<file path="src/rtl/panel_scan.sv">
// rtl/panel_scan.sv - frame scanner: requests every pixel from a layer, blends it over the background, writes the framebuffer
// One request/response per pixel in raster order, then a single animation tick per frame.
module panel_scan #(
  parameter int          WIDTH    = 64,
  parameter int          HEIGHT   = 32,
  parameter int          ADDR_W   = 11,
  parameter int          TIMEOUT  = 15,
  parameter logic [23:0] BG_COLOR = 24'h000000
) (
  input  logic              i_clk,
  input  logic              i_reset,
  input  logic              i_start,
  input  logic              i_layer_ready,
  output logic              o_layer_valid,
  output logic              o_layer_tick,
  output logic [9:0]        o_layer_x,
  output logic [9:0]        o_layer_y,
  input  logic              i_pix_valid,
  input  logic [7:0]        i_pix_r,
  input  logic [7:0]        i_pix_g,
  input  logic [7:0]        i_pix_b,
  input  logic [7:0]        i_pix_a,
  output logic              o_pix_ack,
  output logic              o_wr_en,
  output logic [ADDR_W-1:0] o_wr_addr,
  output logic [23:0]       o_wr_data,
  output logic              o_busy,
  output logic              o_done,
  output logic              o_timeout_err,
  output logic [15:0]       o_frame_count
);

  localparam int TO_W = (TIMEOUT < 2) ? 1 : $clog2(TIMEOUT);

  typedef enum logic [2:0] {S_IDLE, S_REQ, S_WAIT, S_WRITE, S_TICK} state_t;

  state_t            r_state;
  state_t            w_next;
  logic [9:0]        r_x;
  logic [9:0]        r_y;
  logic [ADDR_W-1:0] r_addr;
  logic [TO_W-1:0]   r_to_cnt;
  logic [23:0]       r_wr_data;
  logic              r_done;
  logic              r_timeout_err;
  logic [15:0]       r_frame_count;
  logic              w_last_x;
  logic              w_last_y;
  logic              w_timeout;

  // (c*a + b*(255-a) + 255) >> 8 never exceeds 65280, so 16 bits suffice.
  function automatic logic [7:0] blend_ch(input logic [7:0] c, input logic [7:0] b,
                                          input logic [7:0] a);
    logic [15:0] sum;
    sum = 16'(c) * 16'(a) + 16'(b) * 16'(8'd255 - a) + 16'd255;
    return sum[15:8];
  endfunction

  function automatic logic [23:0] blend_rgb(input logic [31:0] rgba);
    return {blend_ch(rgba[31:24], BG_COLOR[23:16], rgba[7:0]),
            blend_ch(rgba[23:16], BG_COLOR[15:8],  rgba[7:0]),
            blend_ch(rgba[15:8],  BG_COLOR[7:0],   rgba[7:0])};
  endfunction

  assign w_last_x  = (r_x == 10'(WIDTH - 1));
  assign w_last_y  = (r_y == 10'(HEIGHT - 1));
  assign w_timeout = (r_to_cnt == TO_W'(TIMEOUT - 1));

  always_comb begin
    w_next        = r_state;
    o_layer_valid = 1'b0;
    o_layer_tick  = 1'b0;
    o_pix_ack     = 1'b0;
    o_wr_en       = 1'b0;
    case (r_state)
      S_IDLE: if (i_start) w_next = S_REQ;
      S_REQ: begin
        o_layer_valid = i_layer_ready;
        if (i_layer_ready) w_next = S_WAIT;
      end
      S_WAIT: if (i_pix_valid || w_timeout) w_next = S_WRITE;
      S_WRITE: begin
        o_pix_ack = 1'b1;
        o_wr_en   = 1'b1;
        w_next    = (w_last_x && w_last_y) ? S_TICK : S_REQ;
      end
      S_TICK: begin
        o_layer_valid = i_layer_ready;
        o_layer_tick  = i_layer_ready;
        if (i_layer_ready) w_next = S_IDLE;
      end
      default: w_next = S_IDLE;
    endcase
  end

  always_ff @(posedge i_clk) begin
    if (i_reset) begin
      r_state       <= S_IDLE;
      r_x           <= '0;
      r_y           <= '0;
      r_addr        <= '0;
      r_to_cnt      <= '0;
      r_wr_data     <= '0;
      r_done        <= 1'b0;
      r_timeout_err <= 1'b0;
      r_frame_count <= '0;
    end else begin
      r_state <= w_next;
      r_done  <= 1'b0;
      case (r_state)
        S_IDLE: begin
          if (i_start) begin
            r_x    <= '0;
            r_y    <= '0;
            r_addr <= '0;
          end
        end
        S_REQ: if (i_layer_ready) r_to_cnt <= '0;
        S_WAIT: begin
          // A response in the final timeout cycle still wins over the abandon path.
          if (i_pix_valid) begin
            r_wr_data <= blend_rgb({i_pix_r, i_pix_g, i_pix_b, i_pix_a});
          end else if (w_timeout) begin
            r_wr_data     <= blend_rgb({BG_COLOR, 8'h00});
            r_timeout_err <= 1'b1;
          end else begin
            r_to_cnt <= r_to_cnt + TO_W'(1);
          end
        end
        S_WRITE: begin
          r_addr <= r_addr + ADDR_W'(1);
          if (w_last_x) begin
            r_x <= '0;
            r_y <= w_last_y ? 10'd0 : r_y + 10'd1;
          end else begin
            r_x <= r_x + 10'd1;
          end
        end
        S_TICK: begin
          if (i_layer_ready) begin
            r_frame_count <= r_frame_count + 16'd1;
            r_done        <= 1'b1;
          end
        end
        default: ;
      endcase
    end
  end

  assign o_layer_x     = r_x;
  assign o_layer_y     = r_y;
  assign o_wr_addr     = r_addr;
  assign o_wr_data     = r_wr_data;
  assign o_busy        = (r_state != S_IDLE);
  assign o_done        = r_done;
  assign o_timeout_err = r_timeout_err;
  assign o_frame_count = r_frame_count;

endmodule

</file>
<file path="config.mk">
export PLATFORM = ihp-sg13g2
export DESIGN_NAME = panel_scan
export DESIGN_NICKNAME = d
export VERILOG_FILES = /design/src/rtl/panel_scan.sv
export SDC_FILE = /design/constraint.sdc
export NUM_CORES = 1
export LEC_CHECK = 0
export CAP_MARGIN = 5
export CORE_MARGIN = 20
export CORE_UTILIZATION = 45
export DETAILED_ROUTE_END_ITERATION = 10
export DONT_BUFFER_PORTS = 1
export PLACE_DENSITY = 0.58
export SYNTH_ARGS = -nofsm -noshare
export SYNTH_HDL_FRONTEND = slang
export SYNTH_SLANG_ARGS = --single-unit
</file>
<file path="constraint.sdc">
create_clock -name i_clk -period 4.45 [get_ports i_clk]
set_input_delay 0.89 -clock i_clk [delete_from_list [all_inputs] [get_ports i_clk]]
set_output_delay 0.89 -clock i_clk [all_outputs]
set_load 0.01 [all_outputs]
</file>
Word-level counts from Yosys, hierarchy flattened
Cells that the tools add are included.

Register bits after elaboration: 80. Bits of input ports: 37. Output and inout bits: 78. Word-level logic and storage cells: 76.

$add $sub $neg: 8. $mul: 3. Eq/ne operators: 14. Muxes and demuxes: 24. Bitwise logic cells: 2. Reduce and logical (&&, ||, !) cells: 16.

Operators with widths (number): $add 16x8->16 const B (3); $mul 8x8->16 (3); $mux 24 (2); $mux 10 (4); $pmux 10 s2 (2); $pmux 11 s2 (1); $add 10x1->10 const B (2); $add 16x1->16 const B (1); $mux 3 (5); $pmux 3 s5 (1); $ne 2x2->1 const B (7); $mux 4 (3); $add 11x1->11 const B (1); $mux 11 (1); $eq 10x5->1 const B (1); $eq 10x6->1 const B (1); $pmux 4 s2 (1); $reduce_and 4->1 (2); $eq 3x2->1 const B (2); $reduce_and 2->1 (3); $reduce_and 3->1 (2); $reduce_bool 2->1 (3); $add 4x1->4 const B (1); $eq 4x4->1 const B (1); 9 further kinds (14).

Depth between registers and ports, before layout
Gate-level depths: netlist of the first run.

Word-level depth: 4. Depth in mapped cells: 27. Mapped depth without buffers: 19.

Worst setup path after synthesis of the first run
No wires, ideal clock.

Path kind: input to register. Start: input port i_pix_b[1]. End: register r_wr_data[7], in the netlist o_wr_data[7]. Setup time: 132 ps. Arrival: 3344 ps. Required time: 4318 ps. Path slack: 974 ps. Cell stages on the path: 24. Buffers on the path: 5. Cells stage by stage: buf_4 -> nand2_1 -> and2_1 -> o21ai_1 -> xnor2_1 -> xnor2_1 -> xnor2_1 -> buf_8 -> xnor2_1 -> nor2_1 -> a221oi_1 -> buf_4 -> o21ai_1 -> a221oi_1 -> buf_4 -> nor3_2 -> o21ai_1 -> nand3_1 -> buf_4 -> a21oi_2 -> o21ai_1 -> a21o_1 -> o21ai_1 -> a221oi_1.

Word-level cells in the longest chain between the ends: 3.

RTL lines: start, declared (RTL line 21) `input logic [7:0] i_pix_b,`; $mul 8x8->16 (RTL line 55) `sum = 16'(c) * 16'(a) + 16'(b) * 16'(8'd255 - a) + 16'd255;`; $add 16x8->16 (RTL line 55); $mux 24 (RTL line 121) `if (i_pix_valid) begin`; end signal, assigned (RTL line 122) `r_wr_data <= blend_rgb({i_pix_r, i_pix_g, i_pix_b, i_pix_a});`; end signal, assigned (RTL line 124) `r_wr_data <= blend_rgb({BG_COLOR, 8'h00});`; end, declared (RTL line 43) `logic [23:0] r_wr_data;`.

Every way passes these cells. A chain may end at the register's enable or synchronous reset.

Worst setup path in the final report of the first run
Start: input port i_pix_a[4]. End: register r_wr_data[7], in the netlist o_wr_data[7].

Word-level cells in the longest chain between the ends: 3.

RTL lines: start, declared (RTL line 22) `input logic [7:0] i_pix_a,`; $mul 8x8->16 (RTL line 55); $add 16x8->16 (RTL line 55); $mux 24 (RTL line 121).

Every way passes these cells.

==> metrics.csv, run 1 <==
metric,value,unit
hold_buf cts,0,
Yosys top cell by area,dfrbpq_1,
first-pass GRT wire length,67340,microns
failing checks,max-fanout violations,
Clock Tree Buf Depth,2,
top post-synthesis cells by count,"nand2_1 (315), xnor2_1 (213), o21ai_1 (192)",
Post-DRT Antenna Nets,0,
initial antenna violation count,0,
cts repair resizes,0,
Setup crit start,i_pix_a[4],
worst slew pin tran,0.4918,ns
DRC violations left,0,
Ys Warns,1,
total negative slack,0,ns
TritonCTS clock tree,built,
sequential fraction of the synthesis area,18.48,%
ANT cells,0,
reg2reg setup slack,2.09,ns
Fmax,272.2,MHz
area share of the largest cell type after synthesis,18.48,%
Worst Skew,0.006786,ns
root buffer cell,buf_8,
CP endpoint kind,register,
post-place setup slack,0.4991,ns
I/O Buffers,0,
Total GRT Usage,8.413,%
Via density,6.203,
WL/cell,23.51,microns
# rows,56,
outcome,finished with violations,
Initial Utilization,46.19,%
largest net degree at the start of global routing,66,
worst r2r src,r_state[2],
#FFs+latches synth,80,
"Avg Cell Area, Syn",11.45,sq um
IO Count,115,
Iteration-0 DRC Markers,519,
CP Launch Type,input pin,
Detailed Route WL,42090,microns
core area,0.04593,sq mm
drt pass-1 iters,5,
RD Place Congestion,0.4927,
Hold Crit Start,o_wr_data[10],
chip width,257.1,microns
synthesized instance count,1853,
Tmin final,3.673,ns
PwrDens,159.2,mW/mm^2
vias,11100,
HPWL after DPL,32560,microns
Max Cap Violations,0,
Routed Metal3 length,18550,microns
Peak VDD IR,5.003,mV
WHS Endpoint,o_wr_data[10],
R2R cell count,15,
RSZ-0062 raised after global routing,false,
Post-synth top flop,dfrbpq_1,
H-tree levels,4,
top post-synthesis cells by area,"dfrbpq_1 (18%), xnor2_1 (15%), nand2_1 (11%), o21ai_1 (8.2%), nor2_1 (6.5%)",
n_taps,0,
R2R Path End,o_frame_count[15],
Hold WC Path Type,register to register,
Worst Path Max Fanout,47,
latest clock arrival within the worst-skew pair,0.30,ns
postcts setup bufs,0,
Max-slew headroom,80.38,%
post-synth cell types,37,
Crit Path Class,input pin to register,
# setup viols final,0,
max-slew violation count,0,
fillers,2910,
final period utilization,82.55,%
proportion of layout cells with a drive suffix above 1,1.676,%
Static Leak,1640,nW
vias in the first global route,10700,
routed wl Metal4,1115,microns
Synth Cell Area,0.02121,sq mm
TritonCTS Buffers,17,
pins over their fanout limit,1,
Final Hold Viols,0,
Clock Pin Slew Worst Setup and Hold Paths,0.03,ns
# nets final,1829,
Die Ht,257.1,microns
most numerous cell in the Yosys netlist,nand2_1,
Worst Path Required,4.61,ns
PnR worst setup slack,0.7766,ns
die area,0.06611,sq mm
WL Metal2,22420,microns
total congestion overflow,0,
Synth-to-Final Area Change,-1.796,%
CP arrival,3.84,ns
clock sink count,80,
hold path cells,2,
-- routing by layer --
metal / share of wire [%] / GRT usage, % / up-vias
Metal1: - / - / 5923
Metal2: 53 / 21.08 / 4976
Metal3: 44 / 13.31 / 204
Metal4: 2.6 / 0.07911 / 0
Metal5: 0 / 0 / -
-- how the worst max path moves through the flow --
stage | endpoint | slack (ns) | cells past startpoint
after global routing | o_wr_data[7] | 0.45 | 19
final | o_wr_data[7] | 0.78 | 19
after floorplan | o_wr_data[7] | 0.97 | 24
after CTS | o_wr_data[7] | 0.82 | 19
after detailed placement | o_wr_data[7] | 0.50 | 19
after global placement | o_wr_data[7] | 0.56 | 19
-- power by group --
part	internal, W	switching, W	total, W
Clock	0.000537	0.000231	0.000770
Sequential	0.00100	0.0000199	0.00102
Combinational	0.000632	0.000889	0.00152
Total	0.00217	0.00114	0.00332
-- metrics by stage --
| step | util, % | instances | cell area, sq um | total power, W | hold slack, ns |
|---|---|---|---|---|---|
| floorplan | - | 1932 | 21790 | 0.002429 | 0.2869 |
| global placement | 43.73 | 1773 | 20080 | 0.002530 | 0.3161 |
| detailed placement | 43.73 | 1773 | 20080 | 0.002562 | 0.3209 |
| CTS | 45.36 | 1790 | 20830 | 0.003344 | 0.3092 |
| global route | 45.36 | 1790 | 20830 | 0.003564 | 0.3189 |
| finish | 45.36 | 1790 | 20830 | 0.003316 | 0.3154 |
-- critical path: stages --
cell and delay (ns):
nand2_1 0.05, xor2_1 0.11, xnor2_1 0.18, xnor2_1 0.17, xor2_1 0.16, xnor2_1 0.25, xnor2_1 0.16, nor2_1 0.06
a221oi_1 0.41, nand2_2 0.19, a221oi_1 0.22, a21oi_1 0.11, o21ai_1 0.17, nand3_1 0.22, a21oi_2 0.11, o21ai_1 0.12
a21o_1 0.13, o21ai_1 0.04, a221oi_1 0.08
-- cells in the final DEF (no fill, tap or decap), types with 16 or more instances in the layout --
| cell type | n |
|---|---|
| tiehi | 80 |
| nor2b_1 | 41 |
| dfrbpq_1 | 80 |
| xor2_1 | 68 |
| inv_1 | 64 |
| buf_1 | 17 |
| and2_1 | 61 |
| a221oi_1 | 26 |
| nor2_1 | 189 |
| buf_16 | 16 |
| a21o_1 | 23 |
| a22oi_1 | 59 |
| xnor2_1 | 213 |
| nor3_1 | 39 |
| nand2_1 | 315 |
| a21oi_1 | 105 |
| nand3_1 | 44 |
| o21ai_1 | 192 |
| or2_1 | 46 |
| nand4_1 | 24 |
| nand2b_1 | 41 |
-- cell type report --
type / instances / area (sq um) / area share (%)
Clock buffer: 17 / 749.3 / 3.597
Inverter: 65 / 355.6 / 1.707
Multi-Input combinational cell: 1531 / 15100 / 72.50
Sequential cell: 80 / 3919 / 18.81
Tie cell: 80 / 580.6 / 2.787
Timing Repair Buffer: 17 / 123.4 / 0.5922
-- registers in the layout (all words and copies together) (netlist names) --
name           cells
o_wr_data         24
r_to_cnt           4
o_layer_y         10
o_wr_addr         11
o_frame_count     16
o_layer_x         10
o_done             1
o_timeout_err      1
r_state            3
-- kinds of logic (layout without fill, tap and decap cells) --
logic type | Yosys count | count (layout) | synth area share (%)
buffers and inverters | 241 | 99 | 10.29
and+or+nand+nor | 833 | 833 | 32.14
muxes | 8 | 8 | 0.6843
xor gates and xnor gates | 281 | 281 | 19.23
other | 1 | 80 | 0.03422
AOI/OAI and AO/OA | 409 | 409 | 19.15
DFF | 80 | 80 | 18.48
Note: power is estimated with default switching activity, not from simulation.
==> run 2, diff against run 1 <==
==> constraint.sdc (replaced) <==
create_clock -name i_clk -period 3.4 [get_ports i_clk]
set_input_delay 0.68 -clock i_clk [delete_from_list [all_inputs] [get_ports i_clk]]
set_output_delay 0.68 -clock i_clk [all_outputs]
set_load 0.01 [all_outputs]
==> metrics.csv, run 2 (synthesized netlist as in run 1, its figures left out) <==
metric,value,unit
outcome,finished with violations,
failing checks,max-fanout violations,
Post-DRT Antenna Nets,0,
fillers,2937,
root buffer cell,buf_8,
Worst Skew,0.005328,ns
Fmax,323.3,MHz
HPWL after DPL,33120,microns
vias in the first global route,10760,
CP arrival,3.25,ns
ANT cells,0,
latest clock arrival within the worst-skew pair,0.29,ns
hold_buf cts,0,
PnR worst setup slack,0.3073,ns
post-place setup slack,-0.07901,ns
Final Hold Viols,0,
Routed Metal3 length,18830,microns
pins over their fanout limit,1,
Initial Utilization,46.19,%
die area,0.06611,sq mm
I/O Buffers,0,
Via density,6.176,
Hold Crit Start,o_wr_data[10],
Tmin final,3.093,ns
Static Leak,1626,nW
final period utilization,90.96,%
Worst Path Max Fanout,14,
H-tree levels,4,
largest net degree at the start of global routing,66,
# rows,56,
Combinational Power Share,46.2,%
"commonest non-fill, non-tap cell in the layout",nand2_1,
Iteration-0 DRC Markers,495,
WL Metal2,22410,microns
TritonCTS clock tree,built,
CP Launch Type,input pin,
first-pass GRT wire length,67540,microns
Detailed Route WL,42480,microns
Max Cap Violations,0,
postcts setup bufs,0,
total congestion overflow,0,
DP Area,0.02026,sq mm
cts repair resizes,0,
Worst Path Required,3.56,ns
max reg flops,24,
chip width,257.1,microns
# setup viols final,0,
worst r2r src,r_state[2],
routed wl Metal4,1216,microns
Synth-to-Final Area Change,-0.9238,%
# nets final,1854,
TritonCTS Buffers,17,
worst slew pin tran,0.4757,ns
RD Place Congestion,0.4952,
Crit Path Class,input pin to register,
P_sw,0.001483,W
Peak VDD IR,11.24,mV
post-route cell area,0.02102,sq mm
hold_ws,0.3185,ns
initial antenna violation count,0,
clock sink count,80,
vias,11210,
WL/cell,23.41,microns
Max-slew headroom,81.03,%
n_taps,0,
fin util,45.76,%
Clock Tree Buf Depth,2,
DRC violations left,0,
PwrDens,207.7,mW/mm^2
Total GRT Usage,8.418,%
IO Count,115,
proportion of layout cells with a drive suffix above 1,1.763,%
P_int,0.002880,W
Hold WC Path Type,register to register,
max-slew violation count,0,
Setup crit start,i_pix_b[5],
most frequent cells in the layout,"nand2_1 (315), xnor2_1 (213), o21ai_1 (192)",
CP endpoint kind,register,
RSZ-0062 raised after global routing,false,
Clock Pin Slew Worst Setup and Hold Paths,0.03,ns
drt pass-1 iters,5,
sw frac,33.98,%
Die Ht,257.1,microns
clock network fraction of total power,23.1,%
register share of total power,30.7,%
core area,0.04593,sq mm
[run 2: worst paths after layout]
check                 endpoint  slack [ns]  depth (start not counted)
min reg2reg      o_wr_data[10]        0.32                          2
min              o_wr_data[10]        0.32                          2
max               o_wr_data[5]        0.31                         22
max reg2reg  o_frame_count[15]        1.15                         14
[run 2: per-stage QoR]
step	total power, W	cells	setup TNS, ns
3_5_place_dp	0.003374	1797	-0.1873
3_3_place_gp	0.003330	1797	0
2_1_floorplan	0.003179	1932	0
4_1_cts	0.004399	1814	0
5_1_grt	0.004695	1815	0
6_report	0.004365	1815	0
[run 2: per-layer routing]
layer	share of wire [%]	track usage [%]	up-vias
Metal1	-	-	5984
Metal2	53	20.81	4994
Metal3	44	13.54	230
Metal4	2.9	0.07252	2
Metal5	0.047	0	-
[run 2: final cells by class]
class | instances | area [sq um] | area share, %
Multi-Input combinational cell | 1531 | 15100 | 71.87
Sequential cell | 80 | 3919 | 18.65
Clock buffer | 17 | 749.3 | 3.565
Tie cell | 80 | 580.6 | 2.762
Inverter | 65 | 355.6 | 1.692
Timing Repair Buffer | 42 | 308.4 | 1.468
[run 2: critical path, cell delays in order]
cell	delay, ns
nand2_2	0.05
and2_1	0.08
o21ai_1	0.16
xnor2_1	0.14
xnor2_1	0.16
xnor2_1	0.16
buf_1	0.16
xor2_1	0.09
a221oi_1	0.16
buf_1	0.16
nand2_2	0.11
a221oi_1	0.15
buf_2	0.12
a221oi_1	0.09
nor2_2	0.11
nand3_1	0.15
buf_1	0.11
nand2_1	0.04
nand2_1	0.06
a22oi_1	0.11
xnor2_1	0.09
o21ai_1	0.08
[run 2: power by group through the flow]
stage	Clock (W)	Combinational, W	Sequential, W
2_1_floorplan	0	0.00184	0.00134
6_report	0.00101	0.00202	0.00134
3_3_place_gp	0	0.00197	0.00136
3_5_place_dp	0	0.00202	0.00136
4_1_cts	0.00103	0.00202	0.00134
5_1_grt	0.00108	0.00227	0.00135
==> run 3, diff against run 2 <==
--- a/config.mk
+++ b/config.mk
@@ -5,12 +5,14 @@
 export SDC_FILE = /design/constraint.sdc
 export NUM_CORES = 1
 export LEC_CHECK = 0
+export ABC_AREA = 1
 export CAP_MARGIN = 5
 export CORE_MARGIN = 20
 export CORE_UTILIZATION = 45
 export DETAILED_ROUTE_END_ITERATION = 10
 export DONT_BUFFER_PORTS = 1
-export PLACE_DENSITY = 0.58
+export MAX_ROUTING_LAYER = Metal4
+export PLACE_DENSITY = 0.59
 export SYNTH_ARGS = -nofsm -noshare
 export SYNTH_HDL_FRONTEND = slang
 export SYNTH_SLANG_ARGS = --single-unit
==> metrics.csv, run 3 <==
metric,value,unit
core area,0.04262,sq mm
CP Launch Type,input pin,
Worst Skew,0.01636,ns
largest net degree at the start of global routing,68,
Static Leak,1489,nW
n_taps,0,
Tmin final,2.648,ns
clock network fraction of total power,24.8,%
Clock Pin Slew Worst Setup and Hold Paths,0.03,ns
register share of total power,32.6,%
Yosys top cell by area,dfrbpq_1,
Worst Path Required,3.57,ns
final period utilization,77.89,%
first-pass GRT wire length,57410,microns
drt pass-1 iters,4,
# setup viols final,0,
Via density,5.542,
PwrDens,206.6,mW/mm^2
outcome,finished with violations,
vias,9970,
Crit Path Class,input pin to register,
Post-DRT Antenna Nets,0,
post-synth cell types,32,
initial antenna violation count,0,
Combinational Power Share,42.7,%
Detailed Route WL,35490,microns
grt peak-use layer,Metal2,
Synth-to-Final Area Change,-0.2578,%
Initial Utilization,46.24,%
"Avg Cell Area, Syn",11.10,sq um
Synth Cell Area,0.01971,sq mm
# nets final,1838,
failing checks,max-fanout violations,
Metal3 Use GR,12.91,%
H-tree levels,4,
mux share of post-synthesis cell area,0,%
Hold WC Path Type,register to register,
Final Hold Viols,0,
Ys Warns,1,
P_int,0.002752,W
CP arrival,2.82,ns
Total GRT Usage,10.51,%
RD Place Congestion,0.6134,
die area,0.06213,sq mm
routed wl Metal4,481,microns
Metal4 Usage GRT,0,%
WL/cell,19.72,microns
RSZ-0062 raised after global routing,false,
largest family of logic cells by synthesized area,simple AND/OR/NAND/NOR gates,
total congestion overflow,0,
Die Ht,249.3,microns
Fmax,377.6,MHz
xor and xnor area share after synthesis,16.28,%
"commonest non-fill, non-tap cell in the layout",nand2_1,
IO Count,115,
top post-synthesis cells by area,"dfrbpq_1 (20%), nand2_1 (16%), xnor2_1 (12%), a21oi_1 (5.8%), inv_1 (5.8%)",
sw frac,32.19,%
Iteration-0 DRC Markers,362,
Post-synth top flop,dfrbpq_1,
# rows,54,
I/O Buffers,0,
Worst Path Max Fanout,8,
post-route cell area,0.01966,sq mm
area share of the largest cell type after synthesis,19.89,%
TritonCTS clock tree,built,
hold_buf cts,0,
clock sink count,80,
sequential fraction of the synthesis area,19.89,%
Routed Metal3 length,16190,microns
grt Metal2 use,17.94,%
post-synthesis simple-gate area fraction,38.67,%
DP Area,0.01891,sq mm
compound-cell area share of the yosys netlist,11.29,%
Max Cap Violations,0,
latest clock arrival within the worst-skew pair,0.30,ns
Max-slew headroom,87.09,%
proportion of layout cells with a drive suffix above 1,5.614,%
HPWL after DPL,29440,microns
P_sw,0.001307,W
vias in the first global route,9775,
postcts setup bufs,0,
CP endpoint kind,register,
Peak VDD IR,7.750,mV
Clock Tree Buf Depth,2,
fillers,2750,
top post-synthesis cells by count,"nand2_1 (438), inv_1 (211), xnor2_1 (167)",
synthesized instance count,1776,
total negative slack,0,ns
cts repair resizes,0,
worst slew pin tran,0.3238,ns
chip width,249.3,microns
ANT cells,0,
#FFs+latches synth,80,
DRC violations left,0,
TritonCTS Buffers,17,
most numerous cell in the Yosys netlist,nand2_1,
root buffer cell,buf_8,
most frequent cells in the layout,"nand2_1 (438), inv_1 (211), xnor2_1 (167)",
pins over their fanout limit,1,
max-slew violation count,0,
max reg flops,24,
WL Metal2,18810,microns
==> run 3: cell types whose count changed after synthesis, sizes merged, moves of 34 or more <==
cell   change
nand2    +174
inv      +161
o21ai    -142
buf       -90
nand3     +63
xnor2     -46
a22oi     -41
and2      -38
or2       -38
nor2      -34
==> run 3: final cells by class <==
cell class / instances / area (sq um) / area share [%]
clock buffer: 17 / 749.3 / 3.812
sequential: 80 / 3919 / 19.94
timing repair buffer: 13 / 94.35 / 0.4800
multi-input combinational: 1383 / 13050 / 66.42
tie: 80 / 580.6 / 2.954
inverter: 226 / 1257 / 6.397
==> run 3: kinds of logic after synthesis <==
family                    Yosys count
and+or+nand+nor                   936
DFF                                80
buffers and inverters             312
other                               1
AOI/OAI and AO/OA                 226
xor gates and xnor gates          221
==> run 3: path summary, 6_finish.rpt <==
check              start                 to  slack, ns  cells past startpoint
min reg2reg  r_to_cnt[3]        r_to_cnt[3]       0.31                      2
max           i_pix_g[2]      o_wr_data[15]       0.75                     23
min          r_to_cnt[3]        r_to_cnt[3]       0.31                      2
max reg2reg   r_state[0]  o_frame_count[15]       1.00                     35
==> run 3: power groups by stage <==
stage | combinational, W | sequential, W | clock (W)
3_5_place_dp | 0.00173 | 0.00134 | 0
3_3_place_gp | 0.00170 | 0.00134 | 0
4_1_cts | 0.00174 | 0.00132 | 0.00103
5_1_grt | 0.00196 | 0.00133 | 0.00107
6_report | 0.00173 | 0.00132 | 0.00100
2_1_floorplan | 0.00162 | 0.00133 | 0
==> run 3: layer usage <==
metal	vias up	part of all wire, %
Metal4	0	1.4
Metal3	116	46
Metal1	5545	-
Metal5	-	0
Metal2	4309	53
==> run 3: stage by stage <==
| step | total power, W | util (%) | std cells | hold WS, ns | setup slack (ns) |
|---|---|---|---|---|---|
| after floorplan | 0.002943 | - | 1855 | 0.2801 | 0.6522 |
| after global placement | 0.003032 | 44.36 | 1782 | 0.2941 | 0.4870 |
| after detailed placement | 0.003067 | 44.36 | 1782 | 0.3070 | 0.4421 |
| after CTS | 0.004087 | 46.12 | 1799 | 0.3068 | 0.7398 |
| after global routing | 0.004351 | 46.12 | 1799 | 0.3310 | 0.4095 |
| final | 0.004060 | 46.12 | 1799 | 0.3079 | 0.7519 |
==> run 3: critical path, cell delays in order <==
cell and delay, ns:
nand2_1 0.07, xnor2_1 0.18, nor2_1 0.07, nor2_1 0.13, xor2_1 0.17, xnor2_1 0.13
xnor2_1 0.18, xor2_1 0.10, nand2b_1 0.07, nand2_1 0.08, nor2_1 0.09, nor2_1 0.06
nand2_2 0.05, nand3_1 0.12, nand3_1 0.07, nand3_1 0.13, nand2_2 0.06, nand3_1 0.12
nand2_2 0.05, nand2_2 0.05, nand2_2 0.04, nand2_2 0.05, a21oi_2 0.06
